`src/rtl/sha256_pkg.sv`:
```
// rtl/sha256_pkg.sv - shared state encoding, block geometry and IV constants for the SHA-256 core
package sha256_pkg;

  localparam int SHA256_ROUNDS       = 64;
  localparam int SHA256_BLOCK_WORDS  = 16;
  localparam int SHA256_SCHED_DIRECT = 16;

  // H0 sits in the least significant slot: SHA256_IV[0] = H0 ... SHA256_IV[7] = H7.
  localparam logic [7:0][31:0] SHA256_IV = {
    32'h5be0cd19, 32'h1f83d9ab, 32'h9b05688c, 32'h510e527f,
    32'ha54ff53a, 32'h3c6ef372, 32'hbb67ae85, 32'h6a09e667
  };

  typedef enum logic [2:0] {
    ST_IDLE,
    ST_HINIT,
    ST_LOAD,
    ST_INIT,
    ST_ROUND,
    ST_UPDATE,
    ST_DONE
  } sha256_state_e;

endpackage

```
`src/rtl/sha256_round_cnt.sv`:
```
// rtl/sha256_round_cnt.sv - wrap-at-max counter with synchronous clear and enable
module sha256_round_cnt #(
  parameter int MAX = 16,
  parameter int W   = $clog2(MAX)
) (
  input  logic         clk,
  input  logic         rst,
  input  logic         clr,
  input  logic         en,
  output logic [W-1:0] cnt,
  output logic         wrap
);

  logic [W-1:0] cnt_q;
  logic [W-1:0] cnt_d;

  // wrap flags the terminal count so the owner can step its FSM on the same edge
  assign wrap = (cnt_q == W'(MAX - 1));
  assign cnt  = cnt_q;

  // clear wins over enable; an enabled step at the terminal count returns to zero
  always_comb begin
    cnt_d = cnt_q;
    if (clr) begin
      cnt_d = '0;
    end else if (en) begin
      cnt_d = wrap ? '0 : cnt_q + 1'b1;
    end
  end

  // count register
  always_ff @(posedge clk or posedge rst) begin
    if (rst) begin
      cnt_q <= '0;
    end else begin
      cnt_q <= cnt_d;
    end
  end

endmodule

```
`src/rtl/sha256_ctrl.sv`:
```
// rtl/sha256_ctrl.sv - SHA-256 block sequencer; optional abort input under SHA256_CTRL_ABORT_EN
module sha256_ctrl
  import sha256_pkg::*;
#(
  parameter int ROUNDS = SHA256_ROUNDS,
  parameter int WORDS  = SHA256_BLOCK_WORDS
) (
  input  logic                      clk,
  input  logic                      rst,
  input  logic                      start,
  input  logic                      word_valid,
  output logic                      word_ready,
  input  logic                      blk_last,
`ifdef SHA256_CTRL_ABORT_EN
  input  logic                      abort,
`endif
  output logic                      wr_en,
  output logic [$clog2(WORDS)-1:0]  wr_idx,
  output logic                      h_init,
  output logic                      ld_work,
  output logic                      rnd_en,
  output logic [$clog2(ROUNDS)-1:0] rnd_idx,
  output logic                      sched_sel,
  output logic                      h_upd,
  output logic                      busy,
  output logic                      done
);

  localparam int RW = $clog2(ROUNDS);
  localparam logic [RW-1:0] SCHED_T = RW'(SHA256_SCHED_DIRECT);

  sha256_state_e state_q;
  sha256_state_e state_d;
  logic          last_q;
  logic          last_d;
  logic          abort_hit;
  logic          wr_wrap;
  logic          rnd_wrap;
  logic          rnd_clr;

`ifdef SHA256_CTRL_ABORT_EN
  assign abort_hit = abort && (state_q != ST_IDLE);
`else
  assign abort_hit = 1'b0;
`endif

  // every strobe is decoded from registered state; only wr_en looks at an input
  assign word_ready = (state_q == ST_LOAD);
  assign wr_en      = word_valid && word_ready;
  assign h_init     = (state_q == ST_HINIT);
  assign ld_work    = (state_q == ST_INIT);
  assign rnd_en     = (state_q == ST_ROUND);
  assign sched_sel  = rnd_en && (rnd_idx >= SCHED_T);
  assign h_upd      = (state_q == ST_UPDATE);
  assign done       = (state_q == ST_DONE);
  assign busy       = (state_q != ST_IDLE);
  assign rnd_clr    = abort_hit || ld_work;

  sha256_round_cnt #(.MAX(WORDS)) u_wr_cnt (
    .clk  (clk),
    .rst  (rst),
    .clr  (abort_hit),
    .en   (wr_en),
    .cnt  (wr_idx),
    .wrap (wr_wrap)
  );

  sha256_round_cnt #(.MAX(ROUNDS)) u_rnd_cnt (
    .clk  (clk),
    .rst  (rst),
    .clr  (rnd_clr),
    .en   (rnd_en),
    .cnt  (rnd_idx),
    .wrap (rnd_wrap)
  );

  // next state: block load, init, rounds, update; chain to LOAD until the last block
  always_comb begin
    state_d = state_q;
    case (state_q)
      ST_IDLE:   if (start) state_d = ST_HINIT;
      ST_HINIT:  state_d = ST_LOAD;
      ST_LOAD:   if (wr_en && wr_wrap) state_d = ST_INIT;
      ST_INIT:   state_d = ST_ROUND;
      ST_ROUND:  if (rnd_wrap) state_d = ST_UPDATE;
      ST_UPDATE: state_d = last_q ? ST_DONE : ST_LOAD;
      ST_DONE:   state_d = ST_IDLE;
      default:   state_d = ST_IDLE;
    endcase
    if (abort_hit) state_d = ST_IDLE;
  end

  // final-block flag: captured only on the handshake of the block's last word
  always_comb begin
    last_d = last_q;
    if (wr_en && wr_wrap) last_d = blk_last;
    if (done || abort_hit) last_d = 1'b0;
  end

  // state and final-block registers
  always_ff @(posedge clk or posedge rst) begin
    if (rst) begin
      state_q <= ST_IDLE;
      last_q  <= 1'b0;
    end else begin
      state_q <= state_d;
      last_q  <= last_d;
    end
  end

endmodule

```
`config.mk`:
```
export PLATFORM = asap7
export DESIGN_NAME = sha256_ctrl
export DESIGN_NICKNAME = d
export VERILOG_FILES = /design/src/rtl/sha256_pkg.sv /design/src/rtl/sha256_round_cnt.sv /design/src/rtl/sha256_ctrl.sv
export SDC_FILE = /design/constraint.sdc
export NUM_CORES = 1
export LEC_CHECK = 0
export BUFFER_PORTS_ARGS = -buffer_cell BUFx2_ASAP7_75t_R
export CORE_MARGIN = 0.75
export CORE_UTILIZATION = 39
export CORNER = BC
export CTS_BUF_LIST = BUFx16f_ASAP7_75t_R
export DETAILED_ROUTE_END_ITERATION = 8
export GPL_TIMING_DRIVEN = 0
export SETUP_SLACK_MARGIN = 50.0
export SLEW_MARGIN = 20
export SYNTH_ARGS = -nofsm -noshare
export SYNTH_HDL_FRONTEND = slang
export SYNTH_SLANG_ARGS = --single-unit
```
`constraint.sdc`:
```
# times in ps, capacitances in fF
create_clock -name clk -period 450 [get_ports clk]
set_clock_uncertainty 5 [all_clocks]
set_input_delay 45 -clock clk [delete_from_list [all_inputs] [get_ports clk]]
set_output_delay 45 -clock clk [all_outputs]
set_load 3 [all_outputs]
```
==> results of run 1 <==
## flip-flops by register name (all words and copies together) (netlist names)
name / flops
last_q: 1
state_q: 3
u_wr_cnt.cnt: 4
u_rnd_cnt.cnt: 6
## kinds of logic after synthesis
family | synth area share
simple gates | 0.226
buf+inv | 0.0936
compound gates | 0.165
other cells | 0.00375
xor+xnor | 0.0574
flops | 0.454
## worst min-delay path, stage by stage
cell      delay (ps)
BUFx2             11
NOR2x1             7
AOI211x1           6
## power groups by stage
stage	sequential (mW)	clock [mW]	combinational, mW
global placement	0.0889	0	0.144
floorplan	0.0863	0	0.113
finish	0.0887	0.0802	0.144
global route	0.0906	0.0824	0.150
detailed placement	0.0892	0	0.145
CTS	0.0888	0.0807	0.145
## synth_stat cells
cell         instances  area, um2
OA21x2               4      0.408
OR3x2                2      0.204
AO21x1               6      0.525
OR4x1                3      0.306
AOI211x1             1      0.175
NAND2x1              1     0.0875
DFFASRHQNx1         14       5.31
AND3x1               8      0.700
OR5x1                2      0.233
AND2x4               1      0.146
INVx2                3      0.175
XNOR2x1              2      0.350
OA211x2              3      0.350
AND2x2               3      0.262
INVx1               16      0.700
INVx5                1      0.102
TIEHIx1              1     0.0437
OAI21x1              4      0.467
NOR2x1               2      0.175
OR2x2                3      0.262
BUFx4f               1      0.117
NAND2x2              1      0.146
XNOR2x2              2      0.321
OR4x2                1      0.117
## cell type report
type | count | share of cell area
tie | 14 | 0.0381
sequential | 14 | 0.331
clock buffer | 3 | 0.0599
tap | 40 | 0.0727
timing repair buffer | 23 | 0.104
multi-input combinational | 49 | 0.326
inverter | 20 | 0.0609
buffer | 1 | 0.00727
## metal layers
layer / part of all wire / GRT usage / vias to the layer above
M5: 0.047 / 0.0275 / 0
M2: 0.42 / 0.129 / 469
M7: 0 / 0 / -
M1: - / - / 340
M6: 0 / 0 / 0
M4: 0.047 / 0.0265 / 17
M3: 0.48 / 0.100 / 32
## per-stage QoR
step           hold slack [ps]  instances  power (mW)  utilization  worst slack [ps]
6_report                  25.8        164       0.313        0.545               226
5_1_grt                   25.8        164       0.323        0.545               222
4_1_cts                   25.6        164       0.314        0.545               227
3_5_place_dp              38.7        161       0.234        0.512               256
3_3_place_gp              38.4        161       0.232        0.512               257
2_1_floorplan             36.8         98       0.199            -               271
## worst min-delay path by stage
stage,start,end,slack (ps),cells past startpoint
floorplan,last_q$_DFFE_PP0P_,last_q$_DFFE_PP0P_,37,1
global placement,last_q$_DFFE_PP0P_,last_q$_DFFE_PP0P_,38,1
detailed placement,last_q$_DFFE_PP0P_,last_q$_DFFE_PP0P_,39,1
CTS,blk_last,last_q$_DFFE_PP0P_,26,3
global route,blk_last,last_q$_DFFE_PP0P_,26,3
finish,blk_last,last_q$_DFFE_PP0P_,26,3
==> out/results.tsv, run 1 <==
metric	value	unit
ys_seq_elements	14	
multi_input_area	5.23	um2
worstSetupEndpointType	output pin	
pwr-share-comb	0.460	
cts_tree	done	
clock_power_share	0.257	
cp.required	400	ps
leakagePower	8.45	nW
grt_max_degree	15	
grt_usage	0.0571	
wl_per_cell	1.29	um
cp-start-kind	flip-flop	
finalMaxSlewViolations	0	
area_growth	37.4	%
portBuffers	23	
crit_type	flip-flop to output pin	
place.gp.congestion	0.468	
crit_path_max_fanout	7	
drc	0	
cts_root_buf	BUFx16f	
cp_slowest_stage_delay	57	ps
critical_path.startpoint	state_q[0]$_DFFE_PP0P_	
core	29.5	um2
htreeDepth	1	
dpl.hpwl	170	um
powerDensity	19500	mW/mm2
routed_via_density	5.23	
critPathSlowestCell	DFFASRHQNx1	
route.m4.wl	10	um
fin_tns_setup	0	ps
clock_sinks	14	
slew_headroom	0.734	
drtPass1Iterations	3	
r2r-end	u_wr_cnt.cnt[3]$_DFFE_PP0P_	
cts_buffers	3	
final_nets	131	
period_share	0.497	
final_common_cell	BUFx2	
reg2reg_slack	273	ps
setup_viol	0	
seq_power_share	0.284	
hp-class	primary input to flip-flop	
critPathBufInv	2	
p_switching	0.118	mW
cts.hold.buffers_added	0	
report.final.hold_viol_count	0	
cts_resized	0	
syn_avg_cell_area	0.137	um2
ios	24	
n_antenna_cell	0	
vias	858	
worstMarginPinSlew	85.2	ps
ys_warn_count	1	
final.min_clock_period	224	ps
rsz0062_at_grt	false	
mostFrequentLayoutCells	23 x BUFx2, 16 x INVx1, 14 x DFFASRHQNx1, 14 x TIEHIx1, 8 x AND3x1	
reg2reg_from	state_q[2]$_DFFE_PP0P_	
final_area	16.1	um2
overflow	0	
fmaxAchievable	4.47	GHz
ys_seq_area_frac	0.454	
fill_cells	177	
peakVddDrop	8080	uV
first_iter_violations	26	
p_int	0.194	mW
regArea	5.31	um2
reg2reg_depth	4	
crit_family	flip-flops	
wl_m2	90	um
swShare	0.378	
postCtsSetupBuffers	0	
critPathCapture	sched_sel	
drtAntennaViolNets	0	
row_count	20	
place_area	15.1	um2
wl_m3	101	um
die_h	6.97	um
clk_pin_slew	7	ps
maxCapViolCount	0	
yosysUniqueCellTypes	24	
cp_data_arrival_time	174	ps
grt_pass1_wl	359	um
outcome	complete, no violations	
start_util	0.397	
clock_latency	27	ps
routed_wl	212	um
cp_num_cells	5	
drive_above_1_share	0.411	
die_area	48.6	um2
clk_path_buf_depth	2	
grt_pass1_vias	870	
post_synth_inst_count	85	
cp_cell_sequence	AND2x4 -> NAND2x2 -> INVx2 -> OA21x2 -> BUFx2	
die_width	6.97	um
synthesis.area	11.7	um2
Power figures use the tool's default switching activity.
==> run 2: changes to the inputs <==
--- a/config.mk
+++ b/config.mk
@@ -5,6 +5,7 @@
 export SDC_FILE = /design/constraint.sdc
 export NUM_CORES = 1
 export LEC_CHECK = 0
+export ABC_AREA = 1
 export BUFFER_PORTS_ARGS = -buffer_cell BUFx2_ASAP7_75t_R
 export CORE_MARGIN = 0.75
 export CORE_UTILIZATION = 39
==> constraint.sdc (replaced) <==
# times in ps, capacitances in fF
create_clock -name clk -period 193 [get_ports clk]
set_clock_uncertainty 5 [all_clocks]
set_input_delay 19.3 -clock clk [delete_from_list [all_inputs] [get_ports clk]]
set_output_delay 19.3 -clock clk [all_outputs]
set_load 3 [all_outputs]
==> out/results.tsv, run 2 <==
metric	value	unit	change
routed_via_density	5.07		-3.1%
reg2reg_depth	7		+3
die_width	7.32	um	+4.9%
reg2reg_slack	23	ps	-251 ps
yosysTopAreaCell	DFFASRHQNx1		
yosysUniqueCellTypes	28		+17%
crit_path_max_fanout	3		-4
clk_path_buf_depth	2		unchanged
n_antenna_cell	0		unchanged
post_synth_inst_count	94		+11%
row_count	21		+5.0%
grt_usage	0.0613		+0.00422
synthesis.area	13.2	um2	+13%
fmaxAchievable	5.74	GHz	
grt_max_degree	15		unchanged
outcome	complete, no violations		
drtAntennaViolNets	0		unchanged
m4_usage	0.0172		-0.00937
critPathBufInv	3		+1
cp-start-kind	flip-flop		
synth_common_cells	14 x DFFASRHQNx1, 14 x INVx1, 10 x NAND2x1		
p_switching	0.334	mW	+180%
cp_cell_sequence	INVx3 -> AND3x4 -> BUFx12f -> OA21x2 -> BUFx6f		
crit_family	flip-flops		
die_h	7.32	um	+4.9%
cp_slowest_stage_delay	48	ps	-9 ps
ys_seq_elements	14		unchanged
m2_usage	0.131		+0.00264
clock_latency	28	ps	about the same
swShare	0.371		-0.00694
wl_m2	98	um	+8.9%
cts_root_buf	BUFx16f		
overflow	0		unchanged
wl_m3	117	um	+16%
maxCapViolCount	0		unchanged
finalWorstSetupSlack	18.7	ps	-208 ps
cts_buffers	3		unchanged
setup_viol	0		unchanged
grt_pass1_vias	957		+10%
crit_type	flip-flop to output pin		
worstMarginPinSlew	90.6	ps	+5.45 ps
powerDensity	44100	mW/mm2	+130%
wl_per_cell	1.23	um	-4.5%
period_share	0.903		
drtPass1Iterations	2		-1
cp_data_arrival_time	150	ps	-23 ps
routed_wl	242	um	+14%
synth_top_area_frac	0.402		-0.0522
route.m4.wl	13	um	+30%
clk_pin_slew	7	ps	about the same
place.gp.congestion	0.465		-0.49%
largest_register_ffs	6		unchanged
die_area	53.5	um2	+10%
cts.hold.buffers_added	0		unchanged
ios	24		unchanged
vias	994		+16%
finalMaxSlewViolations	0		unchanged
area_growth	54.6	%	
slew_headroom	0.717		-0.0170
final.min_clock_period	174	ps	
leakagePower	12.8	nW	+51%
ys_seq_area_frac	0.402		-0.0522
synth-async-reset-ratio	1.00		unchanged
p_int	0.565	mW	+190%
clock_sinks	14		unchanged
final_common_cell	BUFx3		
ys_warn_count	1		unchanged
hp-class	primary input to async pin		
cp.required	169	ps	-231 ps
start_util	0.403		+0.00622
core	32.8	um2	+11%
clock_power_share	0.216		-0.041
drc	0		unchanged
first_iter_violations	11		-58%
final_nets	160		+22%
syn_avg_cell_area	0.140	um2	+2.2%
fin_tns_setup	0	ps	unchanged
critical_path.startpoint	state_q[2]$_DFFE_PP0P_		
reg2reg_from	state_q[2]$_DFFE_PP0P_		
dpl_worst_slack	16.8	ps	-240 ps
report.final.hold_viol_count	0		unchanged
r2r-end	u_rnd_cnt.cnt[0]$_DFFE_PP0P_		
synth.area.top_cells	DFFASRHQNx1 40%, NAND2x1 6.6%, NAND3x1 4.9%		
pwr-share-comb	0.576		+0.116
critPathSlowestCell	DFFASRHQNx1		
final_area	20.4	um2	+27%
dpl.hpwl	169	um	-0.82%
synthFlopType	DFFASRHQNx1		
htreeDepth	1		unchanged
seq_power_share	0.208		-0.076
grt_pass1_wl	396	um	+10%
worstSetupEndpointType	output pin		
portBuffers	23		unchanged
peakVddDrop	20700	uV	+160%
mostFrequentLayoutCells	21 x BUFx3, 14 x INVx1, 14 x BUFx2, 14 x DFFASRHQNx1, 14 x TIEHIx1		
hold_ws	6.35	ps	-19.5 ps
cts_tree	done		
busiest_layer	M2		
place_area	16.7	um2	+10%
drive_above_1_share	0.468		+0.0562
grt_use_m3	0.121		+0.0205
rsz0062_at_grt	true		
## run 2: stage by stage
step	std cells	total power [mW]	utilization
after global routing	196	0.929	0.623
after global placement	172	0.564	0.509
after detailed placement	172	0.566	0.509
final	196	0.899	0.623
after floorplan	107	0.491	-
after CTS	191	0.874	0.603
## run 2: timing repair
item,CTS,global route
gates cloned,0,0
setup endpoints to repair,23,22
gates resized for setup,23,6
setup buffers,15,5
pin swaps,5,4
endpoints found under the hold margin,0,0
## run 2: cell type report
cell class / count / area [um2]
well taps: 42 / 1.22
inverters: 18 / 0.904
plain buffers: 3 / 0.496
fillers: 197 / 12.4
flip-flops and latches: 14 / 5.31
multi-input cells: 58 / 6.75
repair buffers: 43 / 4.08
tie cells: 14 / 0.612
clock buffers: 3 / 0.962
clock inverters: 1 / 0.0583
## run 2: per-layer routing
layer,share of wire,vias to the layer above
M1,-,393
M2,0.40,543
M3,0.48,44
M4,0.054,14
M5,0.054,0
M6,0,0
M7,0,-
## run 2: power by group through the flow
stage,Sequential (mW),Clock (mW),Combinational (mW)
5_1_grt,0.190,0.200,0.540
2_1_floorplan,0.198,0,0.293
3_3_place_gp,0.203,0,0.361
4_1_cts,0.188,0.196,0.490
3_5_place_dp,0.204,0,0.362
6_report,0.187,0.194,0.518
## run 2: logic make-up (layout without fill, tap and decap cells)
logic type	after synthesis	in the layout	synth area share
buffers and inverters	21	68	0.105
other	1	14	0.00331
AOI/OAI and AO/OA	16	16	0.131
and+or+nand+nor	38	38	0.307
DFF	14	14	0.402
xor gates and xnor gates	4	4	0.0508
## run 2: how the worst max path moves through the flow
| stage | slack, ps | end | cells after the start |
|---|---|---|---|
| final | 19 | sched_sel | 5 |
| after global routing | 16 | sched_sel | 5 |
| after CTS | 18 | sched_sel | 5 |
| after detailed placement | 17 | last_q$_DFFE_PP0P_ | 7 |
| after global placement | 17 | last_q$_DFFE_PP0P_ | 7 |
| after floorplan | 22 | last_q$_DFFE_PP0P_ | 7 |
==> run 3: changes to the inputs <==
--- a/config.mk
+++ b/config.mk
@@ -5,7 +5,6 @@
 export SDC_FILE = /design/constraint.sdc
 export NUM_CORES = 1
 export LEC_CHECK = 0
-export ABC_AREA = 1
 export BUFFER_PORTS_ARGS = -buffer_cell BUFx2_ASAP7_75t_R
 export CORE_MARGIN = 0.75
 export CORE_UTILIZATION = 39
@@ -13,6 +12,7 @@
 export CTS_BUF_LIST = BUFx16f_ASAP7_75t_R
 export DETAILED_ROUTE_END_ITERATION = 8
 export GPL_TIMING_DRIVEN = 0
+export PLACE_DENSITY_LB_ADDON = 0.1
 export SETUP_SLACK_MARGIN = 50.0
 export SLEW_MARGIN = 20
 export SYNTH_ARGS = -nofsm -noshare
==> constraint.sdc (replaced) <==
# times in ps, capacitances in fF
create_clock -name clk -period 225 [get_ports clk]
set_clock_uncertainty 5 [all_clocks]
set_input_delay 22.5 -clock clk [delete_from_list [all_inputs] [get_ports clk]]
set_output_delay 22.5 -clock clk [all_outputs]
set_load 3 [all_outputs]
==> out/results.tsv, run 3 (synthesis results as in run 1) <==
metric	value	unit	change
report.final.hold_viol_count	0		unchanged
n_antenna_cell	0		unchanged
area_growth	54.9	%	
drtAntennaViolNets	0		unchanged
htreeDepth	1		unchanged
cts_root_buf	BUFx16f		
setup_viol	0		unchanged
clock_power_share	0.231		+0.015
crit_path_max_fanout	5		+2
postLayoutCoreUtil	0.614		-0.00825
powerDensity	40000	mW/mm2	-9.2%
ios	24		unchanged
period_share	0.785		
slew_headroom	0.730		+0.0136
seq_power_share	0.236		+0.028
start_util	0.397		-0.00622
grt_max_degree	15		unchanged
drive_above_1_share	0.504		+0.0361
worstMarginPinSlew	86.3	ps	-4.34 ps
finalPower	0.724	mW	-19%
peakVddDrop	20300	uV	-1.9%
fmaxAchievable	5.66	GHz	
final_nets	145		-9.4%
final.min_clock_period	177	ps	
fill_cells	170		-14%
leakagePower	10.9	nW	-15%
die_area	48.6	um2	-9.2%
p_switching	0.261	mW	-22%
portBuffers	23		unchanged
clock_sinks	14		unchanged
routed_via_density	5.04		-0.64%
grt_usage	0.0606		-0.000630
dpl.hpwl	163	um	-3.7%
cp-start-kind	flip-flop		
routed_wl	223	um	-7.9%
finalMaxSlewViolations	0		unchanged
final_common_cell	BUFx2		
cp.required	198	ps	+29 ps
dp_cells	161		-6.4%
outcome	complete, no violations		
swShare	0.360		-0.0114
clock_latency	28	ps	about the same
dpl_worst_slack	50.5	ps	+33.7 ps
first_iter_violations	6		-5
cp_data_arrival_time	149	ps	about the same
drc	0		unchanged
wl_per_cell	1.25	um	+0.90%
drtPass1Iterations	3		+1
worstSetupEndpointType	output pin		
pwr-share-comb	0.533		-0.043
p_int	0.463	mW	-18%
clk_path_buf_depth	2		unchanged
maxCapViolCount	0		unchanged
fin_tns_setup	0	ps	unchanged
hp-class	primary input to flip-flop		
die_width	6.97	um	-4.7%
cts_tree	done		
vias	902		-9.3%
place.gp.congestion	0.474		+1.8%
grt_pass1_vias	886		-7.4%
largest_register_ffs	6		unchanged
clk_pin_slew	7	ps	about the same
crit_type	flip-flop to output pin		
core	29.5	um2	-10%
cts_buffers	3		unchanged
final_cell_count_no_fill	179		-8.7%
die_h	6.97	um	-4.7%
grt_pass1_wl	372	um	-6.1%
overflow	0		unchanged
cts.hold.buffers_added	0		unchanged
rsz0062_at_grt	true		
finalWorstSetupSlack	48.4	ps	+29.7 ps
row_count	20		-4.8%
mostFrequentLayoutCells	16 x BUFx2, 15 x BUFx3, 14 x INVx1, 14 x DFFASRHQNx1, 14 x TIEHIx1		
run 3: cell count changes in the layout (fill, tap and decap cells not counted), sizes merged, moves of 3 or more:
cell and change:
NAND2 -10, BUF -8, NOR2 -7, NAND3 -4
XNOR2 +4, XOR2 -4, AOI21 -3, OA21 +3
OA211 +3, OR2 +3, OR4 +3
run 3: worst max-delay path, cell delays in order, from the launching register on:
cell and delay, ps:
DFFASRHQNx1 53, AND2x4 24, NAND2x2 9, INVx3 8
OA21x2 14, BUFx6f 13
run 3: final timing paths:
kind,cells after the start,startpoint,slack [ps],endpoint
worst max-delay path,5,state_q[0]$_DFFE_PP0P_,48,sched_sel
worst min-delay path,3,blk_last,3,last_q$_DFFE_PP0P_
worst max register to register,6,state_q[1]$_DFFE_PP0P_,50,u_wr_cnt.cnt[2]$_DFFE_PP0P_
worst min register to register,1,last_q$_DFFE_PP0P_,39,last_q$_DFFE_PP0P_
max in group asynchronous,2,rst,192,state_q[0]$_DFFE_PP0P_
min in group asynchronous,2,rst,9,u_rnd_cnt.cnt[2]$_DFFE_PP0P_
run 3: per-stage QoR:
stage | hold slack, ps | instance area (um2)
floorplan | 19.3 | 12.2
global placement | 32.1 | 15.1
detailed placement | 32.6 | 15.1
CTS | 3.00 | 17.2
global route | 3.33 | 18.1
finish | 2.91 | 18.1
run 3: what timing repair did:
action,CTS,global route
setup endpoints to repair,5,11
pin swaps,5,4
setup buffers,10,4
gates resized for setup,8,12
run 3: power groups by stage:
stage	clock (mW)	combinational (mW)	sequential, mW
after global routing	0.173	0.404	0.174
final	0.167	0.386	0.171
after global placement	0	0.287	0.177
after floorplan	0	0.226	0.173
after detailed placement	0	0.289	0.177
after CTS	0.169	0.351	0.172
run 3: cell type report:
| type | count | area (um2) | share of cell area |
|---|---|---|---|
| multi-input combinational | 49 | 5.47 | 0.302 |
| sequential | 14 | 5.31 | 0.293 |
| timing repair buffer | 37 | 3.35 | 0.185 |
| tap | 40 | 1.17 | 0.0645 |
| inverter | 20 | 1.02 | 0.0564 |
| clock buffer | 3 | 0.962 | 0.0532 |
| tie | 14 | 0.612 | 0.0338 |
| buffer | 1 | 0.146 | 0.00806 |
| clock inverter | 1 | 0.0583 | 0.00322 |
run 3: metal layers:
layer	global-route usage	wire length, um
M7	0	0
M6	0	0
M5	0.0328	11
M4	0.0283	14
M3	0.119	112
M2	0.119	83
